**config.mk**
```make
export PLATFORM = ihp-sg13g2
export DESIGN_NAME = clock_time_ctrl
export DESIGN_NICKNAME = d
export VERILOG_FILES = /design/src/rtl/clock_ctrl_pkg.sv /design/src/rtl/clock_blink_gen.sv /design/src/rtl/clock_time_ctrl.sv
export SDC_FILE = /design/constraint.sdc
export NUM_CORES = 1
export LEC_CHECK = 0
export ABC_AREA = 0
export CAP_MARGIN = 40
export CORE_AREA = 25 25 88 91
export DETAILED_ROUTE_END_ITERATION = 10
export DIE_AREA = 0 0 113 116
export DONT_BUFFER_PORTS = 1
export PLACE_DENSITY = 0.42
export SYNTH_ARGS = -nofsm -noshare
export SYNTH_HDL_FRONTEND = slang
export SYNTH_SLANG_ARGS = --single-unit
```
**constraint.sdc**
```tcl
create_clock -name clk -period 0.8 [get_ports clk]
set_input_delay 0.08 -clock clk [delete_from_list [all_inputs] [get_ports clk]]
set_output_delay 0.08 -clock clk [all_outputs]
set_load 0.02 [all_outputs]
```
**src/rtl/clock_ctrl_pkg.sv**
```systemverilog
// clock_ctrl_pkg: shared types and constants for the HH:MM:SS clock controller
package clock_ctrl_pkg;
    typedef enum logic [1:0] {
        MODE_RUN      = 2'd0,
        MODE_SET_HOUR = 2'd1,
        MODE_SET_MIN  = 2'd2,
        MODE_SET_SEC  = 2'd3
    } mode_e;
    localparam int FLD_SEC   = 0;
    localparam int FLD_MIN   = 1;
    localparam int FLD_HOUR  = 2;
    localparam int TIMEOUT_W = 8;
    function automatic mode_e next_mode(input mode_e m);
        return m == MODE_RUN      ? MODE_SET_HOUR :
               m == MODE_SET_HOUR ? MODE_SET_MIN  :
               m == MODE_SET_MIN  ? MODE_SET_SEC  : MODE_RUN;
    endfunction
endpackage

```
**src/rtl/clock_blink_gen.sv**
```systemverilog
// clock_blink_gen: half-period divider toggling a blink phase bit while enabled
module clock_blink_gen #(
    parameter int HALF = 12_500_000
) (
    input  logic clk,
    input  logic rstn,
    input  logic en,
    input  logic restart,
    output logic phase
);
    localparam int CW = HALF > 1 ? $clog2(HALF) : 1;
    logic [CW-1:0] cnt;
    always_ff @(posedge clk or negedge rstn) begin
        if (!rstn) begin
            cnt   <= '0;
            phase <= 1'b0;
        end else if (restart || !en) begin
            cnt   <= '0;
            phase <= 1'b0;
        end else if (cnt == CW'(HALF - 1)) begin
            cnt   <= '0;
            phase <= ~phase;
        end else begin
            cnt <= cnt + 1'b1;
        end
    end
endmodule

```
**src/rtl/clock_time_ctrl.sv**
```systemverilog
// clock_time_ctrl: run/set sequencer for three chained BCD time counters
// Optional field blinking is built only when CLK_BLINK_EN is defined.
module clock_time_ctrl
    import clock_ctrl_pkg::*;
#(
    parameter int TIMEOUT_S  = 30,
    parameter int BLINK_HALF = 12_500_000
) (
    input  logic       clk,
    input  logic       rstn,
    input  logic       tick_1hz,
    input  logic       btn_mode,
    input  logic       btn_inc,
    input  logic       sec_co,
    input  logic       min_co,
    output logic       sec_inc,
    output logic       min_inc,
    output logic       hour_inc,
    output logic       sec_clr,
    output logic [1:0] mode,
    output logic [2:0] blank
);
    mode_e mode_q, mode_d;
    logic [TIMEOUT_W-1:0] to_q, to_d;
    logic sec_inc_d, min_inc_d, hour_inc_d, sec_clr_d;
    logic run, timeout, inc_ok;
    always_comb begin
        run        = mode_q == MODE_RUN;
        timeout    = !run && to_q >= TIMEOUT_W'(TIMEOUT_S);
        inc_ok     = btn_inc && !btn_mode && !timeout;
        mode_d     = timeout ? MODE_RUN : btn_mode ? next_mode(mode_q) : mode_q;
        sec_inc_d  = run && tick_1hz;
        min_inc_d  = run ? sec_co : (mode_q == MODE_SET_MIN && inc_ok);
        hour_inc_d = run ? min_co : (mode_q == MODE_SET_HOUR && inc_ok);
        sec_clr_d  = mode_q == MODE_SET_SEC && inc_ok;
        // any button restarts the inactivity count; only ticks advance it
        to_d = (run || timeout || btn_mode || btn_inc) ? '0 :
               tick_1hz ? to_q + 1'b1 : to_q;
    end
    always_ff @(posedge clk or negedge rstn) begin
        if (!rstn) begin
            mode_q   <= MODE_RUN;
            to_q     <= '0;
            sec_inc  <= 1'b0;
            min_inc  <= 1'b0;
            hour_inc <= 1'b0;
            sec_clr  <= 1'b0;
        end else begin
            mode_q   <= mode_d;
            to_q     <= to_d;
            sec_inc  <= sec_inc_d;
            min_inc  <= min_inc_d;
            hour_inc <= hour_inc_d;
            sec_clr  <= sec_clr_d;
        end
    end
    assign mode = mode_q;
`ifdef CLK_BLINK_EN
    logic phase;
    clock_blink_gen #(.HALF(BLINK_HALF)) u_blink (
        .clk     (clk),
        .rstn    (rstn),
        .en      (mode_q != MODE_RUN),
        .restart (mode_d != mode_q),
        .phase   (phase)
    );
    always_comb begin
        blank           = 3'b000;
        blank[FLD_HOUR] = phase && mode_q == MODE_SET_HOUR;
        blank[FLD_MIN]  = phase && mode_q == MODE_SET_MIN;
        blank[FLD_SEC]  = phase && mode_q == MODE_SET_SEC;
    end
`else
    assign blank = 3'b000;
`endif
endmodule

```
# Yosys cells after proc, flatten, opt, wreduce, memory -nomap -nowiden
# Index checks and enable logic that the tools add are counted.
# Widths: inputs -> output; s select.
# word_totals
regBits	14
latch_bits	0
ramBits	0
rom_bits	0
input_bits	7
out_inout_bits	9
elab_cells	36
memories	0
# classes
addsub	1
n_mul	0
div_mod_pow	0
order_cmp	1
n_eq_ne	3
shifts	0
n_mux	9
n_bitwise	0
reduce_logical	16
# ops
cell	count
$mux 8	2
$mux 2	5
$add 8x1->8 const B	1
$ge 8x5->1 const B	1
$logic_and 1x1->1	7
$eq 2x2->1 const B	2
$reduce_bool 2->1	2
$logic_not 1->1	3
$logic_or 1x1->1	3
$eq 2x1->1 const B	1
$logic_not 2->1	1
$mux 1	2

# Logic depth before layout (Yosys ltp)
# depth
word_depth	7
ltp_mapped	4
ltp_nobuf	3

# Least setup slack after synthesis
# OpenSTA, ideal clock, no wires.
# synth_timing
path_kind	register to register
from	register mode_q[0], in the netlist mode[0]
to	register to_q[4]
setup_time_ps	121
arrival_ps	667
required_time_ps	679
setup_slack_ps	12
path_stages_with_launch	4
n_path_buf	0
period_less_slack_ps	788
cell_sequence	dfrbpq_1 > nor2_1 > nor4_2 > nor2b_1
# synth_via
elab_chain_len	7
word_cells_on_any_way	8
cone_classes	mux (1); reduce/logical (7)
# synth_rtl
item	line	rtl
start: declaration	clock_time_ctrl.sv:23	mode_e mode_q, mode_d;
start signal: assignment	clock_time_ctrl.sv:49	mode_q <= mode_d;
$logic_not 2->1 (*)	clock_time_ctrl.sv:28	run = mode_q == MODE_RUN;
$logic_not 1->1	clock_time_ctrl.sv:29	timeout = !run && to_q >= TIMEOUT_W'(TIMEOUT_S);
$logic_and 1x1->1	clock_time_ctrl.sv:29	
$logic_or 1x1->1 (*) (3 in series)	clock_time_ctrl.sv:37	to_d = (run || timeout || btn_mode || btn_inc) ? '0 :
$mux 8 or $reduce_bool 2->1 (tied branches)	-	
end signal: assignment	clock_time_ctrl.sv:50	to_q <= to_d;
end: declaration	clock_time_ctrl.sv:24	logic [TIMEOUT_W-1:0] to_q, to_d;
# Mark *: on every way between the ends. The rest lies on a longest branch, timed or not.
# A chain may end at the register's enable or synchronous reset.

# Worst setup path in the final report
# layout_timing
from	register mode_q[0], in the netlist mode[0]
to	register to_q[3]
# Same word-level chain as after synthesis.

==> run summary <==
Tmin final -> 0.760 ns
H-tree Lvls -> 1
per-cell routed wire length -> 27.8 um
num ports -> 16
Root Driver -> buf_2
share of layout cells above drive strength 1 -> 14.5%
P_sw -> 344 uW
chip width -> 113 um
Synth Instances -> 47
Peak supply drop -> 6.29 mV
final worst path period share -> 95.0%
largest net degree at the start of global routing -> 12
Rows -> 17
Power per Cell Area -> 1360 nW/um^2
Seq pwr share -> 68.0%
TritonCTS clock tree -> done
Overall Global Routing Usage -> 1.79%
total routed wirelength -> 1720 um
DR WL Metal3 -> 802 um
Setup crit end kind -> flip-flop
Setup WS pre-CTS -> -0.00274 ns
Final Hold Fails -> 0
drt pass-1 iters -> 2
Worst R2R Path Depth -> 4
Worst Tran Pin Value -> 0.165 ns
clock-pin slew on the worst setup and hold paths -> 0.06 ns
antenna violations before repair -> 0
clock power share -> 13.1%
Fmax achieved -> 1320 MHz
Detail Route Antenna Nets -> 0
YS warnings -> 1
Die Y -> 116 um
Max Clock Skew -> 0.00199 ns
Synth top area share -> 58.3%
Hold Path Stages -> 2
worst reg2reg startpoint -> mode[0]$_DFFE_PN0P_
Metal2 Wirelength -> 901 um
CP required -> 0.85 ns
port buffer count -> 0
DRC -> 0
worst setup margin -> 0.0398 ns
clock tree buffer depth -> 2
Pint -> 1120 uW
synth top area cells -> dfrbpq_1 58%, xnor2_1 6.3%, and2_1 3.9%, nor4_1 3.5%, and4_1 3.1%
DP Cell Count -> 52
max-cap violation count -> 0
Netlist cell types -> 19
area post-placement -> 953 sq um
Pwr Total -> 1470 uW
first-pass GRT wire length -> 2340 um
Worst setup SP type -> flip-flop
wire length on Metal4 -> 18 um
worst setup path class -> flip-flop to flip-flop
DR iter-0 viols -> 6
Post-Syn Area -> 924 sq um
Slew Limit Fails -> 0
flop2flop setup slack -> 0.04 ns
vias in the first global route -> 358
# clock sinks -> 11
initial core utilization -> 23.0%
GR Overflow Total -> 0
non-filler cells, final -> 62
terminus of the critical flop-to-flop path -> to_q[3]$_DFFE_PN0P_
drt via density -> 5.81
Seq/Total Area, Yosys -> 58.3%
final net count -> 70
RSZ-0062 raised after global routing -> false
synthesis-stage register bit count -> 11
Slew headroom -> 93.4%
HP Start -> btn_inc
Core ar. -> 4010 sq um
Data arrival, critical path -> 0.81 ns
Net Sw Frac -> 23.5%
max-fanout violation count -> 0
Synth area leader -> dfrbpq_1
FILL cells -> 277
Hold WS -> 0.0178 ns
RD Place Congestion -> 0.504
die area -> 13100 sq um
via count -> 360
Max Fanout on Critical Path -> 7
synth-to-layout area growth -> 17.3%
cell area after layout -> 1080 sq um
Tapcell Cnt -> 0
Comb pwr share -> 18.8%
Num CTS Buffers -> 3
Avg Cell Area, Syn -> 19.6 sq um
Worst Hold Endpoint -> sec_clr$_DFF_PN0_
n_diodes -> 0
leak pwr -> 0.186 uW
Worst Hold Class -> input pin to flip-flop
status -> completed
# setup viols final -> 0
worst-skew pair later-pin latency -> 0.16 ns
[registers in the layout, indices dropped and copies added, names as in the netlist]
name / flops
to_q: 5
mode: 2
sec_clr: 1
hour_inc: 1
min_inc: 1
sec_inc: 1
[cell usage in the layout (no fill, tap or decap), drive strengths merged, types with 2 or more instances in the layout]
cell,n
nor2b,3
nor2,2
nand2,3
buf,11
a21oi,2
and2,4
dfrbpq,11
dlygate4sd3,5
a21o,2
xnor2,4
tielo,3
nor4,4
and4,2
inv,2
[cell usage after synthesis]
master,number
nor4_1,3
tielo,1
mux2_1,1
a21o_1,2
buf_1,3
dfrbpq_1,11
nand3_1,1
inv_1,1
nand2b_1,1
nor2_1,2
and2_1,4
nor4_2,1
a21oi_1,2
and4_1,2
nand2_1,3
xor2_1,1
buf_4,1
nor2b_1,3
xnor2_1,4
[power by group through the flow]
stage	Clock [uW]	Sequential (uW)	Combinational, uW
global placement	0	1010	249
finish	192	999	277
detailed placement	0	1010	247
CTS	202	997	265
floorplan	0	1020	156
global route	221	1010	309
[routing by layer]
metal | part of all wire (%) | vias to the layer above | track usage [%]
Metal1 | - | 190 | -
Metal2 | 52 | 166 | 4.32
Metal3 | 47 | 4 | 2.97
Metal4 | 1.0 | 0 | 0
Metal5 | 0 | - | 0
[worst max-delay path by stage]
stage | start | endpoint | slack (ns)
3_5_place_dp | to_q[2]$_DFFE_PN0P_ | to_q[3]$_DFFE_PN0P_ | -0.003
6_report | mode[0]$_DFFE_PN0P_ | to_q[3]$_DFFE_PN0P_ | 0.04
2_1_floorplan | mode[0]$_DFFE_PN0P_ | to_q[4]$_DFFE_PN0P_ | 0.01
3_3_place_gp | to_q[4]$_DFFE_PN0P_ | to_q[3]$_DFFE_PN0P_ | 0.01
4_1_cts | to_q[2]$_DFFE_PN0P_ | to_q[3]$_DFFE_PN0P_ | 0.02
5_1_grt | mode[0]$_DFFE_PN0P_ | to_q[3]$_DFFE_PN0P_ | 0.0004
[logic make-up after synthesis]
logic type,count (synthesis),share of synthesized area [%]
flip-flops,11,58.3
AO/OA/AOI/OAI,4,4.72
buffers and inverters,5,4.52
XOR/XNOR,5,7.86
other,1,0.786
multiplexers,1,1.96
AND/OR/NAND/NOR,20,21.8
[through the flow]
step	TNS [ns]	utilization (%)
after floorplan	0	-
after global placement	0	23.8
after detailed placement	-0.00274	23.8
after CTS	0	25.7
after global routing	0	27.0
final	0	27.0
[layout make-up]
cell class / count / area [sq um] / share of cell area [%]
tie cells: 3 / 21.8 / 2.01
clock inverters: 1 / 5.44 / 0.503
flip-flops and latches: 11 / 544 / 50.3
multi-input cells: 30 / 337 / 31.2
repair buffers: 13 / 142 / 13.1
inverters: 1 / 5.44 / 0.503
clock buffers: 3 / 27.2 / 2.51
[what timing repair did]
item                       in CTS  in global routing
hold endpoints to repair        2                  3
resized for setup               1                  3
setup buffers                   1                  0
pin swaps                       1                  1
hold buffers                    2                  3
setup endpoints to repair       5                  6
[critical path, cell delays in order, from the launching register on]
cell      delay (ns)
dfrbpq_2        0.23
nor2_1          0.07
nor4_2          0.13
buf_2           0.12
nor2b_1         0.09
Note: power is estimated with default switching activity, not from simulation.
